[config.mk]
export PLATFORM = ihp-sg13g2
export DESIGN_NAME = compare_unit
export DESIGN_NICKNAME = d
export VERILOG_FILES = /design/src/rtl/compare_unit.sv
export SDC_FILE = /design/constraint.sdc
export NUM_CORES = 1
export LEC_CHECK = 0
export BUFFER_PORTS_ARGS = -buffer_cell sg13g2_buf_2
export CELL_PAD_IN_SITES_DETAIL_PLACEMENT = 0
export CELL_PAD_IN_SITES_GLOBAL_PLACEMENT = 1
export CORE_MARGIN = 25
export CORE_UTILIZATION = 30
export DETAILED_ROUTE_END_ITERATION = 6
export GPL_TIMING_DRIVEN = 0
export MAX_ROUTING_LAYER = Metal4
export PLACE_DENSITY_LB_ADDON = 0.1
export SETUP_SLACK_MARGIN = 0.5
export SLEW_MARGIN = 20
export SYNTH_ARGS = -nofsm -noshare
export SYNTH_HDL_FRONTEND = slang
export SYNTH_SLANG_ARGS = --single-unit
[constraint.sdc]
create_clock -name clk -period 1.1 [get_ports clk]
set_input_delay 0.055 -clock clk [delete_from_list [all_inputs] [get_ports clk]]
set_output_delay 0.055 -clock clk [all_outputs]
set_load 0.05 [all_outputs]
[src/rtl/compare_unit.sv]
// compare_unit: multi-cycle chunked X-Y comparator (slt/sltu/eq/ne/sle/sleu).
// Subtracts CHUNK bits per cycle LSB first and reports a zero-extended flag plus signed overflow.
module compare_unit #(
  parameter int WIDTH = 16,
  parameter int CHUNK = 4
) (
  input  logic             clk,
  input  logic             rst_n,
  input  logic             in_valid,
  output logic             in_ready,
  input  logic [WIDTH-1:0] x,
  input  logic [WIDTH-1:0] y,
  input  logic [2:0]       mode,
  output logic             out_valid,
  input  logic             out_ready,
  output logic             flag,
  output logic [WIDTH-1:0] result,
  output logic             ovf
);
  localparam int N = WIDTH / CHUNK;
  localparam int IW = $clog2(N + 1);
  typedef enum logic [1:0] {IDLE, CALC, DONE} state_t;
  state_t state;
  logic [WIDTH-1:0] xr, yr, diff;
  logic [2:0] mode_r;
  logic [IW-1:0] idx;
  logic carry, zacc;
  logic [CHUNK:0] s;
  logic last, eq, cin_msb, v, slt, sltu, f;
  assign s = {1'b0, xr[CHUNK-1:0]} + {1'b0, ~yr[CHUNK-1:0]} + {{CHUNK{1'b0}}, carry};
  assign last = idx == IW'(N - 1);
  assign eq = zacc & ~|s[CHUNK-1:0];
  // carry into the sign bit recovered from the sum bit: s = a ^ b ^ cin
  assign cin_msb = xr[CHUNK-1] ^ ~yr[CHUNK-1] ^ s[CHUNK-1];
  assign v = cin_msb ^ s[CHUNK];
  assign slt = s[CHUNK-1] ^ v;
  assign sltu = ~s[CHUNK];
  always_comb begin
    f = mode_r == 3'd0 ? slt :
        mode_r == 3'd1 ? sltu :
        mode_r == 3'd2 ? eq :
        mode_r == 3'd3 ? ~eq :
        mode_r == 3'd4 ? (slt | eq) :
        mode_r == 3'd5 ? (sltu | eq) : 1'b0;
  end
  assign in_ready = state == IDLE;
  assign out_valid = state == DONE;
  assign result = {{(WIDTH-1){1'b0}}, flag};
  always_ff @(posedge clk or negedge rst_n) begin
    if (!rst_n) begin
      state <= IDLE;
      xr <= '0;
      yr <= '0;
      diff <= '0;
      mode_r <= '0;
      idx <= '0;
      carry <= 1'b0;
      zacc <= 1'b0;
      flag <= 1'b0;
      ovf <= 1'b0;
    end else begin
      case (state)
        IDLE: if (in_valid) begin
          xr <= x;
          yr <= y;
          mode_r <= mode;
          idx <= '0;
          carry <= 1'b1;
          zacc <= 1'b1;
          state <= CALC;
        end
        CALC: begin
          xr <= xr >> CHUNK;
          yr <= yr >> CHUNK;
          diff <= WIDTH'({s[CHUNK-1:0], diff} >> CHUNK);
          carry <= s[CHUNK];
          zacc <= eq;
          idx <= idx + IW'(1);
          if (last) begin
            flag <= f;
            ovf <= v;
            state <= DONE;
          end
        end
        DONE: if (out_ready) state <= IDLE;
        default: state <= IDLE;
      endcase
    end
  end
endmodule

==> results of run 1 <==
-- tightest hold or removal path: stages --
cell	delay, ns
sg13g2_buf_2	0.06
sg13g2_a22oi_1	0.06
sg13g2_inv_1	0.04
-- registers in the layout (all words and copies together) (netlist names) --
name    count
zacc        1
ovf         1
carry       1
state       2
xr         16
mode_r      3
flag        1
idx         3
yr         16
-- synthesized netlist by cell type --
cell and n:
sg13g2_nand3b_1 2, sg13g2_xnor2_1 1, sg13g2_o21ai_1 32, sg13g2_a21oi_1 25, sg13g2_nor2b_1 3, sg13g2_xor2_1 2
sg13g2_a221oi_1 2, sg13g2_inv_1 17, sg13g2_or2_1 3, sg13g2_and2_1 24, sg13g2_nand2_1 31, sg13g2_a22oi_1 12
sg13g2_dfrbpq_1 44, sg13g2_and3_1 1, sg13g2_buf_2 2, sg13g2_tielo 1, sg13g2_nor3_1 1, sg13g2_mux2_1 11
sg13g2_buf_1 28, sg13g2_or3_1 1, sg13g2_nand3_1 2, sg13g2_nor2_1 7, sg13g2_nand4_1 1, sg13g2_nand2b_1 11
-- through the flow --
step	TNS (ns)	std cells	cell area, sq um	worst slack (ns)	power [mW]
2_1_floorplan	0	278	4420	0.0880	5.46
3_3_place_gp	-0.0119	321	4810	-0.0119	6.08
3_5_place_dp	-2.67	341	4950	-0.209	6.25
4_1_cts	-0.0139	391	6410	-0.0139	8.95
5_1_grt	-1.96	410	6910	-0.140	10.1
6_report	-0.230	410	6910	-0.0524	9.54
-- worst max path at each step --
| stage | from | endpoint | cells after the start |
|---|---|---|---|
| 2_1_floorplan | carry$_DFFE_PN0P_ | flag$_DFFE_PN0P_ | 6 |
| 3_3_place_gp | xr[0]$_DFFE_PN0P_ | flag$_DFFE_PN0P_ | 6 |
| 3_5_place_dp | state[0]$_DFFE_PN0P_ | flag$_DFFE_PN0P_ | 9 |
| 4_1_cts | state[1]$_DFFE_PN0P_ | flag$_DFFE_PN0P_ | 9 |
| 5_1_grt | state[1]$_DFFE_PN0P_ | flag$_DFFE_PN0P_ | 9 |
| 6_report | state[1]$_DFFE_PN0P_ | flag$_DFFE_PN0P_ | 9 |
-- final cells by class --
| cell class | count | area, sq um | share of cell area |
|---|---|---|---|
| repair buffers | 116 | 2020 | 0.293 |
| clock buffers | 12 | 152 | 0.0221 |
| flip-flops and latches | 44 | 2170 | 0.314 |
| plain buffers | 30 | 461 | 0.0667 |
| inverters | 17 | 107 | 0.0155 |
| tie cells | 15 | 109 | 0.0158 |
| clock inverters | 4 | 21.8 | 0.00315 |
| multi-input cells | 172 | 1860 | 0.270 |
-- cells by family (layout without fill, tap and decap cells) --
group	Yosys count	after routing	share of synthesized area
and+or+nand+nor	87	87	0.178
AOI/OAI and AO/OA	71	71	0.164
buffers and inverters	47	179	0.0760
DFF	44	44	0.522
muxes	11	11	0.0483
xor gates and xnor gates	3	3	0.0105
other	1	15	0.00176
-- what timing repair did --
item	in CTS	in global routing
resized for setup	132	31
endpoints found under the hold margin	7	6
setup buffers	27	13
hold buffers	7	6
endpoints found under the setup margin	82	49
pin swaps	19	25
-- power by group --
part	total [mW]	switching [mW]	internal [mW]
combinational	5.33	2.00	3.33
clock	0.731	0.388	0.343
sequential	3.48	0.335	3.14
total	9.54	2.73	6.81
-- layer usage --
metal   up-vias  global-route usage
Metal5        -                   -
Metal4        0                   0
Metal3       12              0.0831
Metal2      976               0.132
Metal1     1176                   -
==> flow_summary.ini, run 1 <==
[final_layout]
fillerInstances = 745
drive_above_1_share = 0.405
finish.utilization = 0.522
final_common_cell = sg13g2_buf_2
layout_common_cells = sg13g2_buf_2 (51), sg13g2_dfrbpq_1 (36), sg13g2_buf_1 (34), sg13g2_o21ai_1 (32), sg13g2_buf_8 (32)
finish.net_count = 444
syn_to_final_growth_pct = 67.1
diodes = 0

[logic_synthesis]
synth_seq_cells = 44
syn-instance-count = 264
yosys.cell_types.count = 24
post_synth_instance_area_sq_um = 4130
yosysWarnings = 1
ys_top_cells_by_area = sg13g2_dfrbpq_1 (52%), sg13g2_o21ai_1 (7.0%), sg13g2_a21oi_1 (5.5%), sg13g2_nand2_1 (5.4%), sg13g2_and2_1 (5.3%)
synth.largest_area_cell = sg13g2_dfrbpq_1
post_synth.cell_area_avg_sq_um = 15.7
yosys.area.top_type_share = 0.522
synth_seq_area_share = 0.522

[placed_design]
gp_routability_congestion = 0.626
io_buffers = 43
detailed_placement_wirelength_estimate_um = 7900

[grt]
global_route.usage.total = 0.0728
number_of_antenna_violations_at_the_first_check_in_global_routing = 0
grt.overflow.total = 0
grt_pass1_vias = 2292
grt_first_pass_wirelength_um = 16200
grt_max_degree = 9

[routing]
drc = 0
top_signal_layer_used = Metal4
detailedRoute.firstIterationViolations = 96
amount_of_wire_on_metal3_after_detailed_routing_um = 4810
wl_metal4_um = 51
drt.antenna.violating_nets = 0
routed_via_density = 5.28
first_pass_iters = 3
finalWirelength_um = 11000
dr_total_vias = 2164
routed_wire_length_per_instance_um = 26.8
drt-metal2-wl_um = 6130

[clock_network]
cts_sinks = 44
clk_path_buf_depth = 2
cts_tree = built
cts_max_level = 3
cts_buffers = 9
clock_latency_of_the_later_clocked_register_in_the_worst_skew_pair_ns = 0.23
root_buffer = sg13g2_buf_4
cts.clk_slew.worst_paths_ns = 0.05

[timing]
worst_slew_pin_slew_ns = 0.215
fin_ws_ns = -0.0524
timing.final.hold_violations = 0
period_share = 1.05
rsz0062_at_grt = yes
drv_fanout = 0
timing.clock.skew_ns = 0.00681
slew-limit-headroom = 0.914
max_clock_freq_mhz = 868
timing.hold.ws_ns = 0.00750
fin_crit_ns = 1.15
setup_violations = 14
report.final.slew_viol_count = 0

[worst_hold_path]
holdCritStartpoint = x[12]
hold_depth = 3
min-delay-path-class = in2reg
end_of_the_worst_hold_path = xr[12]$_DFFE_PN0P_

[critical_path]
ff2ff_setup_slack_ns = -0.05
critical-path-top-cell-by-count = sg13g2_buf_8
worst_r2r_path_depth = 9
worstPathCellList = nand2b_2 > buf_8 > buf_16 > or3_1 > buf_8 > nor2_2 > o21ai_1 > a221oi_1 > a22oi_1
critical-path-max-stage-delay_ns = 0.20
worst_ep_arrival_time_ns = 1.26
setup.worst_path.start_class = flip-flop
path_max_fanout = 2
worst_r2r_startpoint = state[1]$_DFFE_PN0P_
crit_path_end_kind = flip-flop
critical_path.top_delay_family = simple AND/OR/NAND/NOR gates
crit_slowest_cell = sg13g2_dfrbpq_2
setup.worst_path.class = reg2reg
worstReg2RegEnd = flag$_DFFE_PN0P_
cp.buffers_inverters = 3
cp.required_ns = 1.21

[floorplanning]
boundaryPins = 59
std_cell_rows = 30
core_area_sq_um = 13200
initial_core_util = 0.312
die_w_um = 167
floorplan.tapcells = 0
fp.dieArea_sq_um = 28000
chip_height_um = 167

[run]
max_cap_viol_count = 0

[power]
worst_vdd_drop_mv = 11.8
power.leakage_nw = 465
pwr_density_cell_nw_per_um2 = 1380

[outcome]
violations = setup timing
run_status = finished with violations
(Power assumes the default switching activity.)
==> run 2: changes to the inputs <==
ABC_CLOCK_PERIOD_IN_PS = 1100   (was default)
CORE_MARGIN = 22   (was 25)
==> run 2 against run 1 <==
Power fell by 1.6%. Final area is essentially flat. Sequential share of layout area barely moved. Wire length is 4.0% lower. The flow still finishes with violations (setup timing). Global-route usage increased by 0.64 points. Clock power is 0.7% lower. Core utilization down 0.23 points. Highest routed layer unchanged. Die area is 7.0% lower. Hold slack improved by 0.0030 ns.
==> flow_summary.ini, run 2 (synthesized netlist as in run 1, its figures left out) <==
[outcome]
run_status = finished with violations
violations = setup timing

[critical_path]
worstPathCellList = or2_1 > a221oi_1 > buf_1 > o21ai_1 > o21ai_1 > a221oi_1 > a22oi_1
cp.required_ns = 1.21
setup.worst_path.start_class = flip-flop
critical-path-max-stage-delay_ns = 0.22
setup.worst_path.class = reg2reg
crit_slowest_cell = sg13g2_dfrbpq_2
worst_ep_arrival_time_ns = 1.24
cp.buffers_inverters = 1
crit_path_end_kind = flip-flop
path_max_fanout = 6
critical_path.top_delay_family = compound AO/OA/AOI/OAI gates

[clock_network]
cts_sinks = 44
cts_tree = built
cts_max_level = 3
cts.clk_slew.worst_paths_ns = 0.05
root_buffer = sg13g2_buf_4
clk_path_buf_depth = 2
clock_latency_of_the_later_clocked_register_in_the_worst_skew_pair_ns = 0.24
cts_buffers = 9

[power]
worst_vdd_drop_mv = 19.1
power_mw = 9.39
power.leakage_nw = 466
pwr_density_cell_nw_per_um2 = 1360

[timing]
period_share = 1.03
timing.clock.skew_ns = 0.00689
rsz0062_at_grt = yes
timing.final.hold_violations = 0
drv_fanout = 0
report.final.slew_viol_count = 0
max_clock_freq_mhz = 886
fin_ws_ns = -0.0286
slew-limit-headroom = 0.917
worst_slew_pin_slew_ns = 0.208
setup_violations = 2
fin_crit_ns = 1.13
fin_tns_setup_ns = -0.0402

[routing]
routed_via_density = 5.09
routed_wire_length_per_instance_um = 25.4
dr_total_vias = 2114
finalWirelength_um = 10500
detailedRoute.firstIterationViolations = 77
drt.antenna.violating_nets = 0
first_pass_iters = 4
drc = 0

[grt]
grt_busiest_layer = Metal2
grt_pass1_vias = 2332
grt_use_metal4 = 0
number_of_antenna_violations_at_the_first_check_in_global_routing = 0
grt_util_metal2 = 0.148
global_route.usage.total = 0.0791
grt.overflow.total = 0
grt_first_pass_wirelength_um = 16100
grt_util_metal3 = 0.0870
grt_max_degree = 9

[final_layout]
layout_common_cells = sg13g2_buf_2 (50), sg13g2_buf_1 (38), sg13g2_dfrbpq_1 (37), sg13g2_o21ai_1 (32), sg13g2_buf_8 (29)
fillerInstances = 763
syn_to_final_growth_pct = 67.1
layout_top_registers = xr: 16 flops, yr: 16 flops
multi_input_area_sq_um = 1830
ff_latch_area_sq_um = 2170
drive_above_1_share = 0.381
final_common_cell = sg13g2_buf_2
diodes = 0
finish.net_count = 450

[floorplanning]
std_cell_rows = 30
core_area_sq_um = 13300
floorplan.tapcells = 0
die_w_um = 161
boundaryPins = 59
initial_core_util = 0.311
chip_height_um = 161
fp.dieArea_sq_um = 26000

[placed_design]
gp_routability_congestion = 0.614
detailed_placement_wirelength_estimate_um = 7630
io_buffers = 43

[worst_hold_path]
min-delay-path-class = in2reg

[run]
max_cap_viol_count = 0
[run 2: cell types whose count changed in the layout (fill, tap and decap cells not counted), moves of 2 or more]
cell	delta
sg13g2_dlygate4sd3_1	+3
sg13g2_buf_1	+4
sg13g2_buf_4	+2
sg13g2_a21oi_1	+4
sg13g2_buf_8	-3
sg13g2_a21oi_2	-4
[run 2: power breakdown]
| part | total [mW] | internal (mW) | switching, mW |
|---|---|---|---|
| clock network | 0.726 | 0.332 | 0.393 |
| registers | 3.47 | 3.14 | 0.329 |
| logic | 5.20 | 3.24 | 1.95 |
| total | 9.39 | 6.71 | 2.68 |
[run 2: path summary, 6_finish.rpt]
path	cells past startpoint	to	startpoint	slack, ns
min	3	xr[7]$_DFFE_PN0P_	x[7]	0.01
max in group asynchronous	4	yr[0]$_DFFE_PN0P_	rst_n	0.56
max	7	flag$_DFFE_PN0P_	xr[0]$_DFFE_PN0P_	-0.03
max reg2reg	7	flag$_DFFE_PN0P_	xr[0]$_DFFE_PN0P_	-0.03
min in group asynchronous	2	yr[5]$_DFFE_PN0P_	rst_n	0.15
min reg2reg	2	yr[9]$_DFFE_PN0P_	yr[9]$_DFFE_PN0P_	0.28
[run 2: worst reg2reg max path, stage by stage, from the launching register on]
cell and delay, ns:
sg13g2_dfrbpq_2 0.22, sg13g2_or2_1 0.11, sg13g2_a221oi_1 0.17, sg13g2_buf_1 0.12
sg13g2_o21ai_1 0.13, sg13g2_o21ai_1 0.12, sg13g2_a221oi_1 0.06, sg13g2_a22oi_1 0.08
[run 2: routing by layer]
metal,part of all wire,wire length [um]
Metal5,0,0
Metal4,0.0046,49
Metal3,0.41,4340
Metal2,0.58,6150
[run 2: stage by stage]
step / instances / utilization / cell area [sq um] / hold slack [ns] / setup slack, ns
after global placement: 321 / 0.362 / 4810 / 0.238 / -0.0134
after floorplan: 278 / - / 4420 / 0.152 / 0.0880
after detailed placement: 341 / 0.373 / 4950 / 0.243 / -0.202
after global routing: 415 / 0.520 / 6910 / 0.000982 / -0.120
final: 415 / 0.520 / 6910 / 0.0105 / -0.0286
after CTS: 406 / 0.503 / 6680 / 0.0000871 / -0.00526
[run 2: what timing repair did]
item | 4_1_cts | 5_1_grt
hold buffers | 13 | 3
endpoints found under the setup margin | 83 | 56
endpoints found under the hold margin | 13 | 3
resized for setup | 135 | 15
pin swaps | 28 | 22
setup buffers | 37 | 6
[run 2: cell type report]
class,instances,share of cell area
clock buffer,11,0.0210
buffer,30,0.0793
sequential,44,0.314
multi-input combinational,172,0.266
clock inverter,4,0.00315
inverter,17,0.0155
timing repair buffer,122,0.286
tie,15,0.0158
==> run 3: changes to the inputs <==
ABC_AREA = 1   (was default)
==> run 3 against run 2 <==
The flow now finishes without violations. Synthesized cell count increased by 8.7%. Global-route usage shrank 0.15 points. Die area increased by 0.32%. Sequential power about the same. Largest cell class unchanged. Critical path depth increased by 6. Maximum frequency rose by 6.3%. Non-clock buffer count decreased by 1. Register-to-register slack better by 0.07 ns. Wire length up 6.0%. Setup slack better by 0.067 ns. Hold slack improved by 0.050 ns. Clock power is 0.6% lower.
==> flow_summary.ini, run 3 <==
[outcome]
run_status = complete, no violations

[routing]
dr_total_vias = 2164
drc = 0
amount_of_wire_on_metal3_after_detailed_routing_um = 4380
first_pass_iters = 4
finalWirelength_um = 11200
wl_metal4_um = 52
drt-metal2-wl_um = 6740
drt.antenna.violating_nets = 0
top_signal_layer_used = Metal4
routed_via_density = 4.91
detailedRoute.firstIterationViolations = 87
routed_wire_length_per_instance_um = 25.3

[logic_synthesis]
synth_seq_area_share = 0.519
post_synth.cell_area_avg_sq_um = 14.5
ys_top_cells_by_area = sg13g2_dfrbpq_1 (52%), sg13g2_a21oi_1 (8.7%), sg13g2_o21ai_1 (7.0%), sg13g2_nand2_1 (5.9%), sg13g2_nor2_1 (5.1%)
synth_commonest_cells = sg13g2_dfrbpq_1 (44), sg13g2_a21oi_1 (40), sg13g2_nand2_1 (34)
synth_seq_cells = 44
syn-instance-count = 287
synth.largest_area_cell = sg13g2_dfrbpq_1
yosys.cell_types.count = 23
yosys.area.top_type_share = 0.519
ys_dominant_reg_cell = sg13g2_dfrbpq_1
yosysWarnings = 1
post_synth_instance_area_sq_um = 4150
yosys.cell_count.top_type = sg13g2_dfrbpq_1

[final_layout]
diodes = 0
non_filler_cells_in_the_finished_layout = 441
final_common_cell = sg13g2_buf_1
multi_input_area_sq_um = 1870
stdcell_area_sq_um = 6900
layout_top_registers = xr: 16 flops, yr: 16 flops
finish.net_count = 475
drive_above_1_share = 0.435
fillerInstances = 750
syn_to_final_growth_pct = 66.3
ff_latch_area_sq_um = 2170
finish.utilization = 0.520
layout_common_cells = sg13g2_buf_1 (50), sg13g2_buf_2 (49), sg13g2_dfrbpq_1 (37), sg13g2_nand2_2 (33)

[floorplanning]
boundaryPins = 59
initial_core_util = 0.313
chip_height_um = 162
std_cell_rows = 30
core_area_sq_um = 13300
die_w_um = 162
floorplan.tapcells = 0
fp.dieArea_sq_um = 26100

[placed_design]
io_buffers = 43
place_area_sq_um = 5100
post-place-cells = 364
gp_routability_congestion = 0.633
detailed_placement_wirelength_estimate_um = 7630

[critical_path]
worst_ep_arrival_time_ns = 1.17
cp.required_ns = 1.21
critical-path-top-cell-by-count = sg13g2_nand2_2
worst_r2r_startpoint = xr[0]$_DFFE_PN0P_
crit_slowest_cell = sg13g2_dfrbpq_2
setup.worst_path.class = reg2reg
path_max_fanout = 3
setup.worst_path.start_class = flip-flop
crit_path_end_kind = flip-flop
worstPathCellList = inv_4 > nor2_2 > inv_1 > o21ai_1 > nand2_2 > nand2_2 > nand2_2 > nand2_2 > inv_2 > buf_1 > buf_1 > o21ai_1 > o21ai_1
critical-path-max-stage-delay_ns = 0.21
timing.critical_path.from = xr[0]$_DFFE_PN0P_

[run]
max_cap_viol_count = 0

[grt]
grt_pass1_vias = 2266
grt.overflow.total = 0
grt_first_pass_wirelength_um = 15900
number_of_antenna_violations_at_the_first_check_in_global_routing = 0
global_route.usage.total = 0.0776
grt_max_degree = 9

[power]
worst_vdd_drop_mv = 40.3
power_mw = 9.72
pwr_density_cell_nw_per_um2 = 1410
power.leakage_nw = 466

[timing]
rsz0062_at_grt = yes
slew-limit-headroom = 0.896
worst_slew_pin_slew_ns = 0.260
max_clock_freq_mhz = 942
fin_tns_setup_ns = 0
fin_crit_ns = 1.06
timing.clock.skew_ns = 0.0110
setup_violations = 0
timing.final.hold_violations = 0
period_share = 0.965
report.final.slew_viol_count = 0
drv_fanout = 0

[clock_network]
clk_path_buf_depth = 2
cts_tree = built
cts.clk_slew.worst_paths_ns = 0.05
cts_sinks = 44
root_buffer = sg13g2_buf_4
cts_max_level = 3
cts_buffers = 9
clock_latency_of_the_later_clocked_register_in_the_worst_skew_pair_ns = 0.23

[worst_hold_path]
min-delay-path-class = in2reg
holdCritStartpoint = x[1]
-- run 3: worst paths after layout --
kind | end | slack, ns | cells past startpoint
min in group asynchronous | yr[15]$_DFFE_PN0P_ | 0.31 | 2
max | ovf$_DFFE_PN0P_ | 0.04 | 13
max in group asynchronous | mode_r[0]$_DFFE_PN0P_ | 0.60 | 3
min reg2reg | xr[8]$_DFFE_PN0P_ | 0.30 | 2
max reg2reg | ovf$_DFFE_PN0P_ | 0.04 | 13
min | xr[1]$_DFFE_PN0P_ | 0.06 | 3
-- run 3: metrics by stage --
stage	hold slack [ns]	worst slack, ns
6_report	0.0606	0.0381
3_5_place_dp	0.220	-0.0642
3_3_place_gp	0.217	0.0300
5_1_grt	0.0451	-0.0415
4_1_cts	0.0103	0.0316
2_1_floorplan	0.148	0.138
-- run 3: power by group --
| group | total [mW] | internal, mW | switching, mW |
|---|---|---|---|
| clock | 0.722 | 0.343 | 0.379 |
| sequential | 3.49 | 3.22 | 0.269 |
| combinational | 5.51 | 3.08 | 2.43 |
| total | 9.72 | 6.64 | 3.08 |
-- run 3: logic make-up after synthesis --
group / Yosys count / synth area share
other: 1 / 0.00175
muxes: 1 / 0.00437
and+or+nand+nor: 100 / 0.198
AOI/OAI and AO/OA: 73 / 0.160
buffers and inverters: 62 / 0.0962
DFF: 44 / 0.519
xor gates and xnor gates: 6 / 0.0210
-- run 3: worst max-delay path, delay by kind of cell, from the launching register on --
family,cells,cell delay (ns)
flops,1,0.21
simple gates,5,0.28
buf+inv,5,0.24
compound gates,3,0.21
-- run 3: layout make-up --
type	count	share of cell area
plain buffers	27	0.0702
flip-flops and latches	44	0.314
multi-input cells	180	0.272
clock inverters	4	0.00315
repair buffers	124	0.270
inverters	35	0.0331
clock buffers	12	0.0221
tie cells	15	0.0158
-- run 3: what timing repair did --
action | in CTS | in global routing
setup buffers | 25 | 24
resized for setup | 71 | 68
endpoints found under the hold margin | 11 | 1
pin swaps | 12 | 20
endpoints found under the setup margin | 49 | 49
hold buffers | 11 | 1
-- run 3: per-layer routing --
metal | up-vias | global-route usage
Metal1 | 1220 | -
Metal5 | - | -
Metal3 | 15 | 0.0836
Metal2 | 929 | 0.147
Metal4 | 0 | 0
